$ cat src/rtl/if_pkg.sv
// Shared definitions for the instruction-fetch stage: FSM encoding, word
// geometry and the NOP that ID substitutes while no instruction is valid.
package if_pkg;

    typedef enum logic [0:0] {
        BOOT = 1'b0,
        RUN  = 1'b1
    } fetch_state_t;

    localparam int unsigned PC_STEP = 4;
    localparam int unsigned INSTR_W = 32;
    localparam logic [INSTR_W-1:0] NOP = 32'h0000_0013;

    // Bits needed to count 0..max_val inclusive.
    function automatic int unsigned cnt_w(input int unsigned max_val);
        return $clog2(max_val + 1);
    endfunction

endpackage

$ cat src/rtl/if_fetch_buf.sv
// Fetch buffer: small synchronous FIFO of returned instruction words with
// push, pop, flush and an occupancy count. The head word is read combinationally.
module if_fetch_buf
    import if_pkg::*;
#(
    parameter int unsigned DEPTH = 2,
    parameter int unsigned CW    = $clog2(DEPTH + 1)
) (
    input  logic               i_clk,
    input  logic               i_rst,
    input  logic               i_push,
    input  logic [INSTR_W-1:0] i_data,
    input  logic               i_pop,
    input  logic               i_flush,
    output logic [INSTR_W-1:0] o_head,
    output logic [CW-1:0]      o_count
);

    localparam int unsigned AW = (DEPTH > 1) ? $clog2(DEPTH) : 1;

    logic [INSTR_W-1:0] r_mem [DEPTH];
    logic [AW-1:0]      r_rd_ptr;
    logic [AW-1:0]      r_wr_ptr;
    logic [CW-1:0]      r_count;

    function automatic logic [AW-1:0] next_ptr(input logic [AW-1:0] p);
        return (p == AW'(DEPTH - 1)) ? '0 : p + 1'b1;
    endfunction

    always_ff @(posedge i_clk or posedge i_rst) begin
        if (i_rst) begin
            r_rd_ptr <= '0;
            r_wr_ptr <= '0;
            r_count  <= '0;
        end else if (i_flush) begin
            r_rd_ptr <= '0;
            r_wr_ptr <= '0;
            r_count  <= '0;
        end else begin
            if (i_push) r_wr_ptr <= next_ptr(r_wr_ptr);
            if (i_pop)  r_rd_ptr <= next_ptr(r_rd_ptr);
            r_count <= r_count + CW'(i_push) - CW'(i_pop);
        end
    end

    always_ff @(posedge i_clk) begin
        if (i_push && !i_flush) r_mem[r_wr_ptr] <= i_data;
    end

    assign o_head  = r_mem[r_rd_ptr];
    assign o_count = r_count;

    a_no_overflow: assert property (@(posedge i_clk) disable iff (i_rst)
        (!i_flush && i_push && !i_pop) |-> (r_count < CW'(DEPTH)));
    a_no_underflow: assert property (@(posedge i_clk) disable iff (i_rst)
        (!i_flush && i_pop) |-> (r_count != '0));

endmodule

$ cat src/rtl/if_fetch_ctrl.sv
// IF-stage fetch sequencer: owns the fetch PC, issues credit-limited imem
// requests, buffers in-order responses for ID and discards stale ones after redirects.
module if_fetch_ctrl
    import if_pkg::*;
#(
    parameter int unsigned      WIDTH           = 32,
    parameter logic [WIDTH-1:0] RESET_PC        = '0,
    parameter int unsigned      MAX_OUTSTANDING = 2
) (
    input  logic               clk,
    input  logic               rst,
    input  logic [WIDTH-1:0]   PC_JMP,
    input  logic               branch,
    input  logic               ALU_zero,
    output logic               imem_req_valid,
    input  logic               imem_req_ready,
    output logic [WIDTH-1:0]   imem_req_addr,
    input  logic               imem_rsp_valid,
    input  logic [INSTR_W-1:0] imem_rsp_data,
    input  logic               id_ready,
    output logic               id_valid,
    output logic [INSTR_W-1:0] instruction,
    output logic [WIDTH-1:0]   PC
);

    localparam int unsigned CW = cnt_w(MAX_OUTSTANDING);

    fetch_state_t       r_state;
    fetch_state_t       w_state_nxt;
    logic [WIDTH-1:0]   r_fetch_pc;
    logic [WIDTH-1:0]   r_head_pc;
    logic [CW-1:0]      r_outstanding;
    logic [CW-1:0]      r_discard;
    logic [CW-1:0]      w_buf_count;
    logic [CW:0]        w_inflight;
    logic               w_credit_ok;
    logic               w_redirect;
    logic               w_req_fire;
    logic               w_rsp_drop;
    logic               w_push;
    logic               w_pop;
    logic [INSTR_W-1:0] w_head;

    always_ff @(posedge clk or posedge rst) begin
        if (rst) r_state <= BOOT;
        else     r_state <= w_state_nxt;
    end

    always_comb begin
        w_state_nxt    = r_state;
        w_redirect     = 1'b0;
        imem_req_valid = 1'b0;
        unique case (r_state)
            BOOT: w_state_nxt = RUN;
            RUN: begin
                w_redirect     = branch & ALU_zero;
                imem_req_valid = !(branch & ALU_zero) && w_credit_ok;
            end
        endcase
    end

    assign w_inflight  = {1'b0, r_outstanding} + {1'b0, w_buf_count};
    assign w_credit_ok = w_inflight < (CW + 1)'(MAX_OUTSTANDING);
    assign w_req_fire  = imem_req_valid & imem_req_ready;
    assign w_rsp_drop  = imem_rsp_valid & (w_redirect | (r_discard != '0));
    assign w_push      = imem_rsp_valid & ~w_rsp_drop;
    assign w_pop       = id_valid & id_ready & ~w_redirect;

    assign imem_req_addr = r_fetch_pc;
    assign id_valid      = (w_buf_count != '0);
    assign instruction   = id_valid ? w_head : '0;
    assign PC            = r_head_pc;

    always_ff @(posedge clk or posedge rst) begin
        if (rst) begin
            r_fetch_pc    <= RESET_PC;
            r_head_pc     <= RESET_PC;
            r_outstanding <= '0;
            r_discard     <= '0;
        end else begin
            r_outstanding <= r_outstanding + CW'(w_req_fire) - CW'(imem_rsp_valid);
            if (w_redirect) begin
                r_fetch_pc <= PC_JMP;
                r_head_pc  <= PC_JMP;
                // r_discard always counts a subset of r_outstanding, so marking every
                // in-flight word stale is the accumulated total across back-to-back redirects.
                r_discard  <= r_outstanding - CW'(imem_rsp_valid);
            end else begin
                if (w_req_fire) r_fetch_pc <= r_fetch_pc + WIDTH'(PC_STEP);
                if (w_pop)      r_head_pc  <= r_head_pc + WIDTH'(PC_STEP);
                if (imem_rsp_valid && (r_discard != '0)) r_discard <= r_discard - 1'b1;
            end
        end
    end

    if_fetch_buf #(
        .DEPTH (MAX_OUTSTANDING),
        .CW    (CW)
    ) u_buf (
        .i_clk   (clk),
        .i_rst   (rst),
        .i_push  (w_push),
        .i_data  (imem_rsp_data),
        .i_pop   (w_pop),
        .i_flush (w_redirect),
        .o_head  (w_head),
        .o_count (w_buf_count)
    );

    a_rsp_expected: assert property (@(posedge clk) disable iff (rst)
        imem_rsp_valid |-> (r_outstanding != '0));
    a_credit_bound: assert property (@(posedge clk) disable iff (rst)
        w_req_fire |-> (r_outstanding < CW'(MAX_OUTSTANDING)));
    a_discard_bound: assert property (@(posedge clk) disable iff (rst)
        r_discard <= r_outstanding);

endmodule

$ cat config.mk
export PLATFORM = ihp-sg13g2
export DESIGN_NAME = if_fetch_ctrl
export DESIGN_NICKNAME = d
export VERILOG_FILES = /design/src/rtl/if_pkg.sv /design/src/rtl/if_fetch_buf.sv /design/src/rtl/if_fetch_ctrl.sv
export SDC_FILE = /design/constraint.sdc
export NUM_CORES = 1
export LEC_CHECK = 0
export BUFFER_PORTS_ARGS = -buffer_cell sg13g2_buf_2
export CORE_MARGIN = 18
export CORE_UTILIZATION = 59
export CTS_CLUSTER_DIAMETER = 30
export CTS_CLUSTER_SIZE = 5
export DETAILED_ROUTE_END_ITERATION = 16
export HOLD_SLACK_MARGIN = 0.08
export PLACE_DENSITY = 0.95
export SETUP_SLACK_MARGIN = 0.15
export SYNTH_ARGS = -nofsm -noshare
export SYNTH_HDL_FRONTEND = slang
export SYNTH_SLANG_ARGS = --single-unit
$ cat constraint.sdc
create_clock -name clk -period 4 [get_ports clk]
set_input_delay 0.4 -clock clk [delete_from_list [all_inputs] [get_ports clk]]
set_output_delay 0.4 -clock clk [all_outputs]
set_load 0.05 [all_outputs]
==> summary.txt, run 1 <==
Finish
  – Area growth syn-to-layout: 28.57%
  – Layout Utilization: 78.66%
  – Final net count: 1028
  – Commonest non-fill, non-tap cell in the layout: buf_2
  – N_diodes: 0
  – Most frequent cells in the layout: buf_2, dfrbpq_1, a21oi_1
  – Layout cell share with drive strength beyond 1: a little under a quarter

Worst setup path
  – Worst-case reg-to-reg path depth: 5
  – R2R setup slack: 2.29 ns
  – Crit-path cells: buf_1 > buf_1 > buf_1 > nand2_1 > a21oi_1 > buf_2
  – Required time worst endpoint: approximately 3.6 ns
  – Reg-to-reg critical path startpoint: PC[10]
  – Crit end category: primary output
  – Reg2reg end: PC[20]
  – Crit path largest cell delay: 0.21 ns
  – Worst Path Max Fanout: 8
  – Worst Path Class, Setup: reg2out
  – Startpoint Class: register
  – Most Frequent Cell on Critical Path: buf_1
  – Critical Path AT: 1.47 ns
  – Cell with the largest stage delay on the worst path: dfrbpq_1

Detailed routing
  – Vias: 5971
  – Via density: 6.207
  – First-pass detailed-route iteration total: 7
  – DR iter-0 viols: 455
  – DRT Wirelength: approximately 29 mm
  – Post-DR wirelength/cell: between 20 and 30 um
  – Post-route DRC: 0
  – Detail Route Antenna Nets: 0

Outcome
  – Failing checks: fanout limit
  – Status: complete, but fails checks

STA
  – Fin Clk Skew: a little over 0.009 ns
  – Unrepaired setup endpoints after global routing: no
  – Min Tclk post-route: 1.872 ns
  – Max-slew headroom: 79.62%
  – Final hold violations: 0
  – Setup TNS: 0 ns
  – Number of max-fanout violations in the final report: 1
  – Worst-Margin Slew: ~0.5 ns
  – FMAX: 0.5343 GHz
  – Count of pins over their slew limit: 0
  – Final worst path period share: 46.79%
  – Final setup vio count: 0

Hold path
  – WHS Endpoint: PC[27]
  – Hold Path Depth: 3
  – Hold_sp: PC_JMP[27]
  – Hold crit path type: in2reg

CTS
  – TritonCTS clock tree: done
  – Worst skew pair latency: 0.37 ns
  – Post-CTS Setup Bufs: 0
  – Post-CTS sizing: 0
  – Maximum clock path buffer count: 3
  – Post-cts hold buffer count: 0
  – Total CTS buffers: 49
  – Clock Pin Slew Worst Setup and Hold Paths: 0.02 ns
  – # clock sinks: approximately 140
  – H-tree depth: 5
  – CTS root buf: buf_8

Synthesis
  – Seq/Total Area, Yosys: roughly 54%
  – Unique masters post-synth: 31
  – Area of the mapped netlist: between 10000 and 15000 sq um
  – Synth warn: 1
  – Syn avg cell area: roughly 19 sq um
  – Yosys reg bits: 135
  – Post-Syn Instances: 661

GRT
  – Largest net degree at the start of global routing: 17
  – Number of global-route vias before repair: ~6.0k
  – First-pass GRT wire length: about 44 mm
  – Antenna violations before repair: 0
  – Congestion Overflow GR: 0
  – Total GRT Usage: 11.82%

Power
  – Lkg Pwr: 415.5 nW
  – VDD IR max: between 4000 and 5000 uV
  – PD cells: 377.7 nW/um^2

Floorplanning
  – Die footprint: 32590 sq um
  – Tapcells: 0
  – Die width: ~180 um
  – Core Footprint: 20140 sq um
  – Row count: 37
  – Initial Util: 61.18%
  – Die Height: 180.5 um
  – I/O pins: 169

Place
  – Post-DP HPWL: 20.54 mm
  – Gpl congestion: 0.5759
  – PortBufs: about 170

Run
  – Max-cap violations: 0
==> worst max path at each step <==
stage | end | cells past startpoint | start
6_report | instruction[24] | 6 | u_buf.r_rd_ptr
5_1_grt | instruction[31] | 6 | u_buf.r_rd_ptr
4_1_cts | instruction[31] | 6 | u_buf.r_rd_ptr
3_5_place_dp | u_buf.r_mem[1][29] | 7 | imem_rsp_valid
3_3_place_gp | u_buf.r_mem[1][31] | 7 | imem_rsp_valid
2_1_floorplan | PC[0] | 1 | rst
==> layout make-up <==
type	count	area (sq um)
clock inverters	7	38.10
clock buffers	49	1504
multi-input cells	467	5196
inverters	12	65.32
repair buffers	227	1952
fillers	698	4298
tie cells	65	471.7
flip-flops and latches	135	6613
==> synthesized netlist by cell type (all sizes together) <==
cell    number  share of area, %
dfrbpq     135                54
a21oi       84               6.2
mux2        67               9.9
nand2       53               3.1
nor2        47               2.8
buf         46               3.6
xor2        36               4.2
nand2b      34               2.5
nand3       30               2.2
nand4       28               2.5
xnor2       21               2.5
o21ai       14               1.0
inv         12              0.53
nor4        10               1.1
and2         8              0.59
nor3         7              0.63
and4         6              0.71
a21o         5              0.52
a22oi        4              0.35
and3         4              0.41
or3          3              0.31
nor2b        2              0.15
or4          2              0.24
a221oi       1              0.12
nand3b       1              0.10
tiehi        1             0.059
==> sequential cells by signal (all words and copies together), names as in the netlist <==
| register | flops |
|---|---|
| u_buf.r_rd_ptr | 1 |
| PC | 31 |
| u_buf.r_mem | 64 |
| u_buf.r_wr_ptr | 1 |
| imem_req_addr | 31 |
| r_state | 1 |
| u_buf.o_count | 2 |
| r_outstanding | 2 |
| r_discard | 2 |
==> layer usage <==
layer   GRT usage, %  vias up  share of wire, %  wire [um]
Metal2         31.23     2745                52      15050
Metal5             0        -              0.14         39
Metal3         17.29      281                42      12050
Metal1             -     2935                 -          -
Metal4        0.4920       10               5.7       1645
==> critical path: cells and delay by family, from the launching register on <==
| family | cells | cell delay [ns] |
|---|---|---|
| AOI/OAI and AO/OA | 1 | 0.11 |
| buffers and inverters | 4 | 0.70 |
| DFF | 1 | 0.21 |
| and+or+nand+nor | 1 | 0.10 |
==> logic make-up after synthesis <==
group                     count (synthesis)  share of synthesized area, %
buffers and inverters                    58                         4.094
other                                     1                       0.05890
xor gates and xnor gates                 57                         6.715
muxes                                    67                         9.866
DFF                                     135                         53.67
AOI/OAI and AO/OA                       108                         8.201
and+or+nand+nor                         235                         17.39
==> report_power, final <==
part | internal (W) | total, W | switching, W
registers | 0.00247 | 0.00273 | 0.000262
clock network | 0.00119 | 0.00169 | 0.000505
logic | 0.000594 | 0.00155 | 0.000960
==> metrics by stage <==
step	hold WS, ns	power, W	std cells	worst slack, ns	cell area [sq um]
2_1_floorplan	0.2816	0.003812	725	2.154	12790
3_3_place_gp	0.3083	0.004195	906	2.243	14300
3_5_place_dp	0.3057	0.004249	906	2.143	14300
4_1_cts	0.2062	0.005982	962	2.097	15840
5_1_grt	0.2056	0.006198	962	1.984	15840
6_report	0.2222	0.005984	962	2.128	15840
No activity file was read; power rests on OpenSTA's default activity.
==> run 2, diff against run 1 <==
- ABC_AREA: unset -> 1
- CORE_UTILIZATION: 59 -> 50
- PLACE_DENSITY: 0.95 -> 0.85
- clock period: 4 -> 1.7 ns (I/O delays scaled with it)
==> summary.txt, run 2 <==
Power
  – PD cells: ~860 nW/um^2
  – VDD IR max: 13000 uV
  – Lkg Pwr: 560.8 nW

GRT
  – First-pass GRT wire length: approximately 51 mm
  – Antenna violations before repair: 0
  – Largest net degree at the start of global routing: 17
  – Total GRT Usage: about 11%
  – Congestion Overflow GR: 0
  – Number of global-route vias before repair: between 7k and 8k

Detailed routing
  – Vias: approximately 8.3k
  – First-pass detailed-route iteration total: 5
  – Detail Route Antenna Nets: 0
  – Post-DR wirelength/cell: 24.30 um
  – Post-route DRC: 0
  – Via density: 5.765
  – DR iter-0 viols: 638
  – DRT Wirelength: 34.80 mm

STA
  – Min Hold Slack: 0.2244 ns
  – FMAX: slightly above 0.4 GHz
  – Worst setup margin: -0.7745 ns
  – Final worst path period share: 145.6%
  – Max-slew headroom: 91.39%
  – Min Tclk post-route: approximately 2.5 ns
  – Final hold violations: 0
  – Unrepaired setup endpoints after global routing: yes
  – Fin Clk Skew: 0.006958 ns
  – Count of pins over their slew limit: 0
  – Final setup vio count: 36
  – Worst-Margin Slew: 0.2158 ns
  – Number of max-fanout violations in the final report: 1

Finish
  – Max reg flops: 64
  – Biggest register: u_buf.r_mem
  – Most frequent cells in the layout: buf_1, buf_2, inv_1
  – Final net count: 1498
  – Commonest non-fill, non-tap cell in the layout: buf_1
  – Area growth syn-to-layout: 49.96%
  – Design Area, Final: 19200 sq um
  – N_diodes: 0
  – Layout cell share with drive strength beyond 1: 23.46%

CTS
  – TritonCTS clock tree: done
  – Maximum clock path buffer count: 3
  – Clock Pin Slew Worst Setup and Hold Paths: about 0.03 ns
  – Worst skew pair latency: 0.37 ns
  – CTS root buf: buf_8
  – # clock sinks: about 140
  – Total CTS buffers: 49
  – H-tree depth: 5

Place
  – Post-DP HPWL: 22.59 mm
  – PortBufs: 168
  – Dpl cell area: approximately 16000 sq um
  – Gpl congestion: 0.5645

Floorplanning
  – Initial Util: 50.60%
  – Tapcells: 0
  – Die Height: 196.0 um
  – Die width: about 200 um
  – I/O pins: approximately 170
  – Row count: 42
  – Die footprint: 38420 sq um
  – Core Footprint: around 25000 sq um

Synthesis
  – Area of the mapped netlist: 12800 sq um
  – Post-Syn Instances: 892
  – Synth warn: 1
  – Seq/Total Area, Yosys: around half
  – Unique masters post-synth: 30
  – Most frequent cell after synthesis: inv_1
  – Biggest area consumer among synthesized cells: dfrbpq_1
  – Yosys top cell area share: between 50% and 60%
  – Post-synth top cells: inv_1, dfrbpq_1, nand2_1, o21ai_1, a21oi_1
  – Yosys reg bits: 135
  – Ys flop type: dfrbpq_1
  – Synth top area cells: dfrbpq_1, o21ai_1, nand2_1, a21oi_1, inv_1
  – Syn avg cell area: about 14 sq um

Worst setup path
  – Cell with the largest stage delay on the worst path: dfrbpq_2
  – Startpoint Class: register
  – Crit path largest cell delay: roughly 0.19 ns
  – Most Frequent Cell on Critical Path: buf_1
  – R2R setup slack: -0.77 ns
  – Critical Path AT: 2.71 ns
  – Crit end category: register
  – Worst Path Max Fanout: 3
  – Worst Path Class, Setup: reg2reg
  – Required time worst endpoint: 1.93 ns

Run
  – Max-cap violations: 0

Outcome
  – Failing checks: fanout limit, setup timing
  – Status: complete, but fails checks

Hold path
  – Hold crit path type: in2reg
[run 2: changes by cell type after synthesis, sizes merged, moves of 13 or more]
cell	delta
inv	+150
o21ai	+104
nand2	+87
mux2	-65
a22oi	+44
xor2	-34
nand2b	-27
nand4	-24
a21oi	+19
xnor2	-15
nand3	+13
[run 2: cell type report]
cell class / instances / area (sq um)
Clock buffer: 49 / 1504
Clock inverter: 7 / 38.10
Fill cell: 1020 / 6102
Inverter: 162 / 916.3
Multi-Input combinational cell: 542 / 5020
Sequential cell: 135 / 6621
Tie cell: 65 / 471.7
Timing Repair Buffer: 472 / 4627
[run 2: where the power goes]
part	total, W	internal [W]	switching (W)
logic	0.00592	0.00190	0.00402
registers	0.00663	0.00606	0.000572
clock network	0.00397	0.00280	0.00117
[run 2: metal layers]
| metal | wire (um) | vias up | global-route usage [%] | part of all wire (%) |
|---|---|---|---|---|
| Metal4 | 3125 | 2 | 0.7258 | 9.0 |
| Metal2 | 18660 | 3716 | 30.91 | 54 |
| Metal1 | - | 4041 | - | - |
| Metal5 | 11 | - | 0 | 0.032 |
| Metal3 | 13000 | 496 | 15.47 | 37 |
[run 2: through the flow]
step	std cells	util [%]	TNS (ns)	power [W]	setup WS (ns)
after floorplan	956	-	-11.41	0.01030	-0.7970
after global placement	1238	62.00	-4.408	0.01194	-0.4000
after detailed placement	1238	62.00	-6.378	0.01209	-0.5278
after CTS	1398	73.92	-9.778	0.01628	-0.4915
after global routing	1432	75.88	-23.57	0.01725	-0.9397
final	1432	75.88	-18.35	0.01652	-0.7745
[run 2: critical path, delay by kind of cell, from the launching register on]
family | cells | cell delay, ns
DFF | 1 | 0.19
buffers and inverters | 23 | 1.67
and+or+nand+nor | 4 | 0.28
AOI/OAI and AO/OA | 2 | 0.20
[run 2: what timing repair did]
| action | CTS | global route |
|---|---|---|
| hold buffers | 66 | 0 |
| gates resized for setup | 35 | 56 |
| setup buffers | 38 | 34 |
| pin swaps | 9 | 22 |
| setup endpoints to repair | 48 | 58 |
| endpoints found under the hold margin | 123 | 0 |
[run 2: cells by family (layout without fill, tap and decap cells)]
| kind of cell | count (synthesis) | count (layout) | share of synthesized area (%) |
|---|---|---|---|
| AO/OA/AOI/OAI | 271 | 271 | 19.99 |
| XOR/XNOR | 8 | 8 | 0.9072 |
| buffers and inverters | 214 | 690 | 10.04 |
| flip-flops | 135 | 135 | 51.67 |
| multiplexers | 2 | 2 | 0.2835 |
| other | 1 | 65 | 0.05670 |
| AND/OR/NAND/NOR | 261 | 261 | 17.07 |
[run 2: final timing paths]
| kind | startpoint | end | cells after the start |
|---|---|---|---|
| worst max register to register | PC[3] | PC[7] | 29 |
| worst min register to register | u_buf.r_mem[1][5] | u_buf.r_mem[1][5] | 2 |
| worst min-delay path | id_ready | PC[9] | 6 |
| max in group asynchronous | rst | imem_req_addr[21] | 6 |
| min in group asynchronous | rst | imem_req_addr[6] | 3 |
| worst max-delay path | PC[3] | PC[7] | 29 |
==> run 3, diff against run 2 <==
- ABC_AREA: 1 -> unset
- CORE_UTILIZATION: 50 -> 49
- SLEW_MARGIN: unset -> 20
==> summary.txt, run 3 (synthesized netlist as in run 1, its figures left out) <==
Worst setup path
  – Critical Path AT: 1.72 ns
  – Crit end category: register
  – Worst Path Max Fanout: 8
  – Worst Path Buf+Inv: 4
  – Worst Path Class, Setup: in2reg
  – Crit path largest cell delay: 0.36 ns
  – Startpoint Class: primary input
  – Crit-path cells: dlygate4sd3_1 > buf_2 > inv_1 > nor3_2 > and3_1 > buf_1 > mux2_1
  – Cell with the largest stage delay on the worst path: dlygate4sd3_1
  – Top delay family on crit path: buffers and inverters
  – Required time worst endpoint: 1.94 ns

CTS
  – Total CTS buffers: between 40 and 50
  – # clock sinks: 135
  – Worst skew pair latency: 0.36 ns
  – Maximum clock path buffer count: 3
  – H-tree depth: 5
  – TritonCTS clock tree: done
  – CTS root buf: buf_8
  – Clock Pin Slew Worst Setup and Hold Paths: 0.02 ns

STA
  – Max-slew headroom: 88.11%
  – Worst setup margin: 0.2204 ns
  – Fin Clk Skew: 0.006813 ns
  – Setup TNS: 0 ns
  – Min Tclk post-route: 1.480 ns
  – Unrepaired setup endpoints after global routing: yes
  – Final hold violations: 0
  – Number of max-fanout violations in the final report: 1
  – Worst-Margin Slew: 0.2982 ns
  – Final setup vio count: 0
  – Final worst path period share: 87.03%
  – Count of pins over their slew limit: 0
  – FMAX: 0.6759 GHz

Finish
  – Biggest register: u_buf.r_mem
  – Number of fill cells: 1035
  – Layout Utilization: 70.11%
  – Area growth syn-to-layout: 39.26%
  – Final net count: 1118
  – Final Non-Filler Cells: 1052
  – Layout cell share with drive strength beyond 1: 23.00%
  – Commonest non-fill, non-tap cell in the layout: buf_2
  – Max reg flops: 64
  – Most frequent cells in the layout: buf_2, dfrbpq_1, a21oi_1
  – N_diodes: 0

Detailed routing
  – DR iter-0 viols: 327
  – DRT Wirelength: 29.34 mm
  – First-pass detailed-route iteration total: 4
  – Detail Route Antenna Nets: 0
  – Post-route DRC: 0
  – Post-DR wirelength/cell: approximately 28 um
  – Via density: 5.748
  – Vias: 6047

Place
  – Placed Cells: roughly 900
  – Gpl congestion: 0.5476
  – PortBufs: 168
  – Dpl ws: 0.1573 ns
  – Post-DP HPWL: 20.69 mm

Floorplanning
  – Die Height: 194.6 um
  – I/O pins: 169
  – Die footprint: 37860 sq um
  – Die width: 194.6 um
  – Tapcells: 0
  – Core Footprint: between 20000 and 25000 sq um
  – Initial Util: 50.34%
  – Row count: a little over 40

Run
  – Max-cap violations: 0

GRT
  – Largest net degree at the start of global routing: 17
  – Congestion Overflow GR: 0
  – Total GRT Usage: 10.22%
  – First-pass GRT wire length: ~45 mm
  – Number of global-route vias before repair: 6255
  – Antenna violations before repair: 0

Power
  – Flop pwr share: 45.3%
  – Clk network pwr share: between 20 and 30%
  – Psw: 0.004037 W
  – Lkg Pwr: 613.9 nW
  – Logic pwr share: 26.9%
  – Cell internal pwr: 0.01016 W
  – Sw frac: about 28%
  – VDD IR max: between 10000 and 15000 uV
  – PD cells: between 800 and 900 nW/um^2

Outcome
  – Failing checks: fanout limit
  – Status: complete, but fails checks

Hold path
  – Hold crit path type: in2reg
run 3: cell count changes in the layout (fill, tap and decap cells not counted), moves of 24 or more:
cell      previous run  this run
inv_1              150        18
buf_1              197        68
o21ai_1            118        14
mux2_1               2        67
nand2_1            118        53
a22oi_1             48         4
xor2_1               2        36
nand2b_1             5        34
nand4_1              4        28
run 3: worst min-delay path, stage by stage:
cell	delay, ns
buf_2	0.07
inv_1	0.07
a21oi_1	0.08
nor4_1	0.04
run 3: layer usage:
layer | wire length [um] | share of wire, % | track usage, %
Metal5 | 28 | 0.095 | 0
Metal4 | 993 | 3.4 | 0.3823
Metal3 | 12130 | 41 | 15.07
Metal2 | 16200 | 55 | 26.86
run 3: metrics by stage:
stage | hold WS [ns] | total power, W | cell area, sq um
floorplan | 0.2656 | 0.008964 | 12790
global placement | 0.3082 | 0.009909 | 14450
detailed placement | 0.3096 | 0.01003 | 14450
CTS | 0.08295 | 0.01413 | 17070
global route | 0.09099 | 0.01476 | 17160
finish | 0.1003 | 0.01420 | 17160
run 3: final timing paths:
| kind | start | endpoint | slack, ns | depth (start not counted) |
|---|---|---|---|---|
| setup reg to reg | r_outstanding[0] | imem_req_addr[10] | 0.24 | 7 |
| hold reg to reg | u_buf.r_mem[1][16] | u_buf.r_mem[1][16] | 0.32 | 1 |
| min in group asynchronous | rst | PC[6] | 0.42 | 3 |
| hold / removal | id_ready | u_buf.o_count[1] | 0.10 | 4 |
| max in group asynchronous | rst | imem_req_addr[26] | 0.74 | 5 |
| setup / recovery | imem_rsp_valid | u_buf.r_mem[1][7] | 0.22 | 7 |
run 3: final cells by class:
type | count | area [sq um] | share of cell area (%)
clock buffers | 49 | 1504 | 8.766
inverters | 12 | 67.13 | 0.3912
flip-flops and latches | 135 | 6619 | 38.57
clock inverters | 7 | 38.10 | 0.2221
multi-input cells | 467 | 5196 | 30.28
tie cells | 65 | 471.7 | 2.749
repair buffers | 317 | 3262 | 19.01
run 3: power groups by stage:
stage                     combinational, W  sequential (W)  clock, W
after floorplan                    0.00219         0.00677         0
after global placement             0.00353         0.00638         0
after detailed placement           0.00360         0.00643         0
after global routing               0.00408         0.00653   0.00415
after CTS                          0.00375         0.00641   0.00398
final                              0.00382         0.00643   0.00396
run 3: timing repair:
| item | CTS | global route |
|---|---|---|
| gates cloned | 0 | 0 |
| hold buffers | 66 | 0 |
| hold endpoints to repair | 131 | 0 |
| endpoints found under the setup margin | 14 | 49 |
| pin swaps | 0 | 2 |
| setup buffers | 0 | 8 |
| gates resized for setup | 3 | 8 |
